## config.mk

```make
export PLATFORM = asap7
export DESIGN_NAME = mc_datapath
export DESIGN_NICKNAME = d
export VERILOG_FILES = /design/src/rtl/mc_datapath.sv
export SDC_FILE = /design/constraint.sdc
export NUM_CORES = 2
export LEC_CHECK = 0
export ABC_AREA = 0
export BUFFER_PORTS_ARGS = -buffer_cell BUFx2_ASAP7_75t_R
export CORE_AREA = 1 1 42.7 42.9
export CORNER = TC
export CTS_CLUSTER_DIAMETER = 20
export DETAILED_ROUTE_END_ITERATION = 6
export DIE_AREA = 0 0 43.7 43.9
export MAX_ROUTING_LAYER = M5
export PLACE_DENSITY = 0.88
export SYNTH_ARGS = -nofsm -noshare
export SYNTH_HDL_FRONTEND = slang
export SYNTH_SLANG_ARGS = --single-unit
```

## constraint.sdc

```tcl
# times in ps, capacitances in fF
create_clock -name clk -period 1430 [get_ports clk]
set_clock_uncertainty 20 [all_clocks]
set_input_delay 0 -clock clk [delete_from_list [all_inputs] [get_ports clk]]
set_output_delay 0 -clock clk [all_outputs]
set_load 10 [all_outputs]
```

## src/rtl/mc_datapath.sv

```systemverilog
// mc_datapath: multicycle MIPS-subset CPU datapath.
// Holds PC, IR, MDR and ALUOut, a 32x32 register file and an 8-operation ALU.
// An external control FSM drives every select and enable, one cycle at a time.
// Optional feature macro: DP_OVERFLOW_EN enables signed add/sub overflow
// detection; when it is undefined, overflow is tied low and its logic is absent.
module mc_datapath #(
  parameter logic [31:0] RESET_PC = 32'h0000_0000
) (
  input  logic        clk,
  input  logic        reset,
  input  logic        MIO_ready,
  input  logic        IorD,
  input  logic        IRWrite,
  input  logic [1:0]  RegDst,
  input  logic        RegWrite,
  input  logic [1:0]  MemtoReg,
  input  logic        ALUSrcA,
  input  logic [1:0]  ALUSrcB,
  input  logic [1:0]  PCSource,
  input  logic        PCWrite,
  input  logic        PCWriteCond,
  input  logic        Branch,
  input  logic [2:0]  ALU_operation,
  input  logic [31:0] data2CPU,
  output logic [31:0] PC_Current,
  output logic [31:0] Inst,
  output logic [31:0] data_out,
  output logic [31:0] M_addr,
  output logic        zero,
  output logic        overflow
);

  logic [31:0] pc_q;
  logic [31:0] ir_q;
  logic [31:0] mdr_q;
  logic [31:0] alu_out_q;
  logic [31:0] reg_file [32];

  logic [4:0]  rs_addr;
  logic [4:0]  rt_addr;
  logic [4:0]  shamt;
  logic [31:0] rdata_a;
  logic [31:0] rdata_b;
  logic [31:0] imm_sext;
  logic [31:0] alu_a;
  logic [31:0] alu_b;
  logic [31:0] alu_res;
  logic [4:0]  wreg;
  logic [31:0] wdata;
  logic [31:0] pc_in;
  logic        pc_en;

  assign rs_addr  = ir_q[25:21];
  assign rt_addr  = ir_q[20:16];
  assign shamt    = ir_q[10:6];
  assign imm_sext = {{16{ir_q[15]}}, ir_q[15:0]};

  // Asynchronous register-file reads; $0 is hard-wired to zero.
  assign rdata_a = (rs_addr == 5'd0) ? 32'd0 : reg_file[rs_addr];
  assign rdata_b = (rt_addr == 5'd0) ? 32'd0 : reg_file[rt_addr];

  // ALU operand A selects between the PC (fetch/branch target) and rs.
  always_comb begin
    alu_a = ALUSrcA ? rdata_a : pc_q;
  end

  // ALU operand B: rt, constant 4, sign-extended immediate, or word offset.
  always_comb begin
    alu_b = rdata_b;
    case (ALUSrcB)
      2'b00:   alu_b = rdata_b;
      2'b01:   alu_b = 32'd4;
      2'b10:   alu_b = imm_sext;
      default: alu_b = {imm_sext[29:0], 2'b00};
    endcase
  end

  // Eight-function ALU; srl takes its shift amount from the shamt field and
  // slt is an unsigned compare.
  always_comb begin
    alu_res = 32'd0;
    case (ALU_operation)
      3'b000:  alu_res = alu_a & alu_b;
      3'b001:  alu_res = alu_a | alu_b;
      3'b010:  alu_res = alu_a + alu_b;
      3'b011:  alu_res = alu_a ^ alu_b;
      3'b100:  alu_res = ~(alu_a | alu_b);
      3'b101:  alu_res = alu_b >> shamt;
      3'b110:  alu_res = alu_a - alu_b;
      default: alu_res = (alu_a < alu_b) ? 32'd1 : 32'd0;
    endcase
  end

  assign zero = (alu_res == 32'd0);

`ifdef DP_OVERFLOW_EN
  // Signed overflow: add overflows when like-signed operands give an
  // opposite-signed result; sub when unlike-signed operands do.
  always_comb begin
    overflow = 1'b0;
    case (ALU_operation)
      3'b010:  overflow = (alu_a[31] == alu_b[31]) && (alu_res[31] != alu_a[31]);
      3'b110:  overflow = (alu_a[31] != alu_b[31]) && (alu_res[31] != alu_a[31]);
      default: overflow = 1'b0;
    endcase
  end
`else
  assign overflow = 1'b0;
`endif

  // Destination register: rt for I-type, rd for R-type, $31 for link.
  always_comb begin
    wreg = rt_addr;
    case (RegDst)
      2'b00:   wreg = rt_addr;
      2'b01:   wreg = ir_q[15:11];
      default: wreg = 5'd31;
    endcase
  end

  // Write-back data: ALUOut, loaded word, lui value, or this cycle's ALU result.
  always_comb begin
    wdata = alu_out_q;
    case (MemtoReg)
      2'b00:   wdata = alu_out_q;
      2'b01:   wdata = mdr_q;
      2'b10:   wdata = {ir_q[15:0], 16'h0000};
      default: wdata = alu_res;
    endcase
  end

  // Next PC: incremented PC, branch target, jump target, or jr register.
  always_comb begin
    pc_in = alu_res;
    case (PCSource)
      2'b00:   pc_in = alu_res;
      2'b01:   pc_in = alu_out_q;
      2'b10:   pc_in = {pc_q[31:28], ir_q[25:0], 2'b00};
      default: pc_in = rdata_a;
    endcase
  end

  // PC updates only when memory is ready, on an unconditional write or a
  // taken branch (beq takes on zero, bne on non-zero).
  assign pc_en = MIO_ready & (PCWrite | (PCWriteCond & ~(Branch ^ zero)));

  // PC and IR: loaded under their enables.
  always_ff @(posedge clk or negedge reset) begin
    if (!reset) begin
      pc_q <= RESET_PC;
      ir_q <= 32'd0;
    end else begin
      if (pc_en)   pc_q <= pc_in;
      if (IRWrite) ir_q <= data2CPU;
    end
  end

  // MDR and ALUOut capture every cycle so the next state can consume them.
  always_ff @(posedge clk or negedge reset) begin
    if (!reset) begin
      mdr_q     <= 32'd0;
      alu_out_q <= 32'd0;
    end else begin
      mdr_q     <= data2CPU;
      alu_out_q <= alu_res;
    end
  end

  // Register file write port; writes to $0 are discarded.
  always_ff @(posedge clk or negedge reset) begin
    if (!reset) begin
      for (int i = 0; i < 32; i++) reg_file[i] <= 32'd0;
    end else if (RegWrite && (wreg != 5'd0)) begin
      reg_file[wreg] <= wdata;
    end
  end

  assign PC_Current = pc_q;
  assign Inst       = ir_q;
  assign data_out   = rdata_b;
  assign M_addr     = IorD ? alu_out_q : pc_q;

endmodule

```

---- Yosys cells after proc, flatten, opt, wreduce, memory -nomap -nowiden ----
Cells that the tools add are included.
cells by class
  bitwise gates (word level) .............. 13
  shifts and indexed selects .............. 1
  add/subtract/negate cells ............... 2
  mux-type cells .......................... 19
  order comparisons ....................... 5
  equality and inequality tests ........... 13
  reduce and logical (&&, ||, !) cells .... 12
operator list
  cell                                                       number
  bitwise mux 1024 bit                                       1
  binary-select mux 32 bit (select 5 bit)                    2
  two-way mux 32 bit                                         9
  one-hot mux 32 bit (3 select lines)                        3
  one-hot mux 32 bit (7 select lines)                        1
  demux 32 bit (select 5 bit)                                1
  adder 32 bit                                               1
  bitwise AND 32 bit                                         1
  logical NOT 32 bit                                         1
  < comparator 32 bit                                        1
  NOT 32 bit                                                 1
  OR 32 bit                                                  1
  >> shifter 32 x 5 -> 32 bit                                1
  subtractor 32 bit                                          1
  XOR 32 bit                                                 1
  greater-or-equal comparator 6 bit (second input constant)  3
  NOT 5 -> 6 bit                                             3
  logical NOT 5 bit                                          2
  one-hot mux 5 bit (2 select lines)                         1
  == test 3 bit (second input constant)                      3
  == test 2 x 1 -> 1 bit (second input constant)             4
  logical NOT 2 bit                                          4
  == test 2 bit (second input constant)                      3
  == test 3 x 2 -> 1 bit (second input constant)             2
  11 further kinds                                           14
storage, ports and cells
  flip-flop bits (word level) ............. 1152
  logic and storage cells ................. 102
  output and inout port bits .............. 130

---- Depth between registers and ports, before layout ----
  depth after elaboration ................. 16
  mapped depth ............................ 32

---- Worst setup path before layout ----
No wires, ideal clock.
  kind .................................... reg2reg
  start ................................... register ir_q[16] (netlist: Inst[16])
  end ..................................... register pc_q[11] (netlist: PC_Current[11])
  stages on the path, launching flop included .. 32
  path buffers ............................ 8
  required time ........................... 1391.1 ps
  setup slack ............................. 422.2 ps
  data arrival time ....................... 968.9 ps
  library setup time ...................... 18.9 ps
  path through ............................ DFFASRHQNx1 BUFx6f BUFx6f BUFx2 NAND2x1 AO33x2 OR4x1 OA211x2 BUFx2 AO21x1 BUFx3 FAx1 INVx1 FAx1 INVx1 OA211x2 OA211x2 AO211x2 AO221x1 AO21x1 BUFx2 OR5x1 OR4x1 OR5x1 OR5x1 OR4x1 XOR2x2 AO21x1 BUFx3 BUFx2 AO21x1 OA21x2
on the way
  elaborated cells on any way between the ends .. 24
RTL lines
  what                                                   line  text
  start: declaration                                     34    logic [31:0] ir_q;
  start signal: assignment                               154   if (IRWrite) ir_q <= data2CPU;
  NOT 5 -> 6 bit (not written as such)                   60    assign rdata_b = (rt_addr == 5'd0) ? 32'd0 : reg_file[rt_addr];
  binary-select mux 32 bit (select 5 bit)                60
  two-way mux 32 bit (not written as such) (2 in a row)  60
  two-way mux 32 bit (*)                                 60
  named net data_out[1]                                  27    output logic [31:0] data_out,
  one-hot mux 32 bit (3 select lines) (*)                70    case (ALUSrcB)
  subtractor 32 bit (tied with other cells)              89    3'b110: alu_res = alu_a - alu_b;
  one-hot mux 32 bit (7 select lines) (*)                82    case (ALU_operation)
  named net alu_res[5]                                   47    logic [31:0] alu_res;
  logical NOT 32 bit (*)                                 94    assign zero = (alu_res == 32'd0);
  XOR 1 bit (*)                                          145   assign pc_en = MIO_ready & (PCWrite | (PCWriteCond & ~(Branch ^ zero)));
  NOT 1 bit (*)                                          145
  bitwise AND 1 bit (*)                                  145
  OR 1 bit (*)                                           145
  bitwise AND 1 bit (*)                                  145
  end signal: assignment                                 153   if (pc_en) pc_q <= pc_in;
  end: declaration                                       33    logic [31:0] pc_q;
The timed path passes the listed nets; every way through them passes the cells marked *. The select of a mux whose other input is x is not followed.
A chain may end at the register's enable or synchronous reset.

---- Worst setup path in the final report ----
  start ................................... register ir_q[18] (netlist: Inst[18])
  end ..................................... register pc_q[20] (netlist: PC_Current[20])
on the way
  cells in the longest elaborated chain, start to end .. 15
  elaborated cells on any way between the ends .. 24
ends and longest elaborated chain
  what                                                   line
  NOT 5 -> 6 bit (not written as such)                   60
  binary-select mux 32 bit (select 5 bit)                60
  two-way mux 32 bit (not written as such) (2 in a row)  60
  two-way mux 32 bit                                     60
  one-hot mux 32 bit (3 select lines)                    70
  < comparator 32 bit or OR 32 bit (tied branches)       90, 84, 87
  two-way mux 1 bit or NOT 32 bit (tied branches)        90, 87
  one-hot mux 32 bit (7 select lines)                    82
  logical NOT 32 bit                                     94
  XOR 1 bit                                              145
  NOT 1 bit                                              145
  bitwise AND 1 bit                                      145
  OR 1 bit                                               145
  bitwise AND 1 bit                                      145
Parallel ways exist; a longest one is shown, timed or not. The select of a mux whose other input is x is not followed.

==> impl_metrics.ini <==
[placed_design]
port_buffers = 181
place_area_um2 = 1216
dpl.cell_count = 10160
dp.final_hpwl_um = 26190
dp_slack_ps = 127.3
routabilityCongestion = 0.8704

[timing]
min_period_ps = 1413
tns_ps = 0
report.final.slew_viol_count = 164
fin_crit_sh_pct = 98.80
max_clock_freq_mhz = 707.8
rsz0062_at_grt = false
worst_slack_ps = 17.16
slew_headroom_pct = -33.32
finalSetupViolCount = 0
hold_viol = 0
worst_pin_slew_ps = 426.6

[logic_synthesis]
yosysWarnings = 1
synth-seq-cells = 1120
yosysTopAreaCell = DFFASRHQNx1
synthSimpleGateAreaFrac_pct = 20.56
synth_comb_area_leader = compound AO/OA/AOI/OAI gates
synth-seq-area-share_pct = 35.64
synthTopCellsByArea = DFFASRHQNx1, NAND2x1, OA21x2
yosys.area_share.adder_pct = 0.6132
synth.avg_cell_area_um2 = 0.1294
synthArstFlopShare_pct = 100.0
synthTopCellsByCount = NAND2x1, OA21x2, DFFASRHQNx1
netlist_area_um2 = 1191
yosysTopAreaCellShare_pct = 35.64
synth_compound_area_share_pct = 34.57
syn_inst = 9207
ys_types = 48
synth_xor_xnor_area_share_pct = 0.7405
synth-main-ff-cell = DFFASRHQNx1
synth_most_common_cell = NAND2x1

[floorplanning]
io_pins = 183
die_y_um = 43.90
die_w_um = 43.70
rows = 154
start_util_pct = 68.81
die-area_um2 = 1918
placeableCoreArea_um2 = 1731

[clock_tree]
root_buffer = BUFx8
cts.path.max_buffers = 3
cts_tree = built
cts_buffers = 61
cts.sinks = 1120
cts_setup_buffers = 0
cts_max_level = 2
clock_latency_ps = 131
clk_pin_slew_ps = 19

[drt]
wl_per_cell_um = 3.985
ant_nets = 0
first_pass_iters = 7
wl_um = 42610
drt_iter0_markers = 4570
route.detailed.drc = 0
viasPerCell = 9.989
vias = 106800

[global_routing]
grt_pass1_wl_um = 59120
grtUsageTotal_pct = 33.07
grt_start_max_net_pins = 156
grt_overflow = 0
grt_pass1_vias = 88010

[pwr]
static-leakage-power_nw = 924.8
p_comb_share_pct = 46.7
seqPwrFrac_pct = 35.9
internal_power_mw = 2.453
switching_share_pct = 39.59
finalPower_mw = 4.063
vdd_drop_max_v = 0.001831
pwr-share-clk_pct = 17.4
switchingPower_mw = 1.608
power_density_nw_per_um2 = 3188

[setup_path]
crit_fanout = 61
worstPathArrival_ps = 1496
reg2reg_setup_slack_ps = 17
critical-path-slowest-cell = AND2x2
crit_top_cell = BUFx2
critPathLaunchType = flip-flop
max_stage_delay_ps = 124
critPathCaptureType = flip-flop
path_class = reg2reg
crit_required_ps = 1513

[cells_and_area]
n_antenna_cell = 0
finalNonFillerCells = 10690
final_area_um2 = 1275
syn_to_final_growth_pct = 6.986
nets = 10320
drive_above_1_share_pct = 34.55

[run]
cap_violations = 0

[outcome]
outcome = complete, but fails checks
violations = slew limit

[min_path]
hold_class = in2reg
-- path summary, 6_finish.rpt --
| kind | start | endpoint | cells past startpoint |
|---|---|---|---|
| setup / recovery | Inst[18] | PC_Current[20] | 30 |
| max in group asynchronous | reset | reg_file[746] | 12 |
| hold / removal | RegWrite | reg_file[355] | 6 |
| min in group asynchronous | reset | reg_file[88] | 10 |
| hold reg to reg | reg_file[813] | reg_file[813] | 1 |
| setup reg to reg | Inst[18] | PC_Current[20] | 30 |
-- layout make-up --
cell class	instances	area [um2]
Clock buffer	90	23.69
Clock inverter	20	2.420
Fill cell	8090	456.6
Inverter	595	26.36
Multi-Input combinational cell	6584	672.9
Sequential cell	1120	424.6
Tap cell	386	11.26
Tie cell	1121	49.03
Timing Repair Buffer	776	64.30
-- per-stage QoR --
step,hold WS (ps),util [%]
after global routing,7.058,73.62
after CTS,0.4575,73.52
final,11.97,73.62
after detailed placement,-13.18,70.26
after global placement,-13.36,70.26
after floorplan,-41.16,-
-- power groups by stage --
stage	logic [mW]	registers, mW	clock network [mW]
6_report	1.90	1.46	0.708
5_1_grt	1.92	1.47	0.720
4_1_cts	1.82	1.45	0.692
3_5_place_dp	1.79	1.47	0
3_3_place_gp	1.77	1.46	0
2_1_floorplan	1.57	1.43	0
-- metal layers --
| layer | track usage (%) | routed length (um) | up-vias |
|---|---|---|---|
| M1 | - | - | 33100 |
| M2 | 54.29 | 9377 | 54900 |
| M3 | 50.33 | 19630 | 16430 |
| M4 | 13.90 | 11190 | 2370 |
| M5 | 6.976 | 2410 | 0 |
| M6 | - | 0 | 0 |
| M7 | - | 0 | - |
-- worst max-delay path, delay by kind of cell (launching register included) --
| kind | cells | cell delay (ps) |
|---|---|---|
| AO/OA/AOI/OAI | 10 | 403 |
| flip-flops | 1 | 85 |
| adder cells (fa/ha/maj) | 2 | 64 |
| buffers and inverters | 9 | 222 |
| AND/OR/NAND/NOR | 8 | 463 |
| XOR/XNOR | 1 | 30 |
-- sequential cells by signal, indices dropped and copies added (netlist names) --
name and count:
Inst 32, mdr_q 32, reg_file 992, PC_Current 32
alu_out_q 32
-- logic make-up after synthesis --
family / after synthesis
and+or+nand+nor: 2761
adders and majority gates: 54
DFF: 1120
AOI/OAI and AO/OA: 3714
xor gates and xnor gates: 55
other: 2
buffers and inverters: 1501
-- cells in the final DEF, fill, tap and decap left out, types with 64 or more instances in the layout --
| cell type | count |
|---|---|
| OA211x2 | 632 |
| NAND2x1 | 1496 |
| OR2x2 | 122 |
| AOI221x1 | 64 |
| OR3x1 | 154 |
| OA21x2 | 1236 |
| TIEHIx1 | 1120 |
| AND2x2 | 441 |
| AO21x1 | 1047 |
| INVx1 | 582 |
| AND3x1 | 125 |
| BUFx2 | 601 |
| AO221x1 | 193 |
| BUFx3 | 125 |
| AOI21x1 | 99 |
| DFFASRHQNx1 | 1120 |
| NOR2x1 | 286 |
| OR4x1 | 74 |
| OAI21x1 | 76 |
| AOI211x1 | 79 |
-- repair_timing --
item / CTS / global route
hold endpoints to repair: 746 / 7
hold buffers: 414 / 1
endpoints found under the setup margin: 0 / 0
Power figures use the tool's default switching activity.
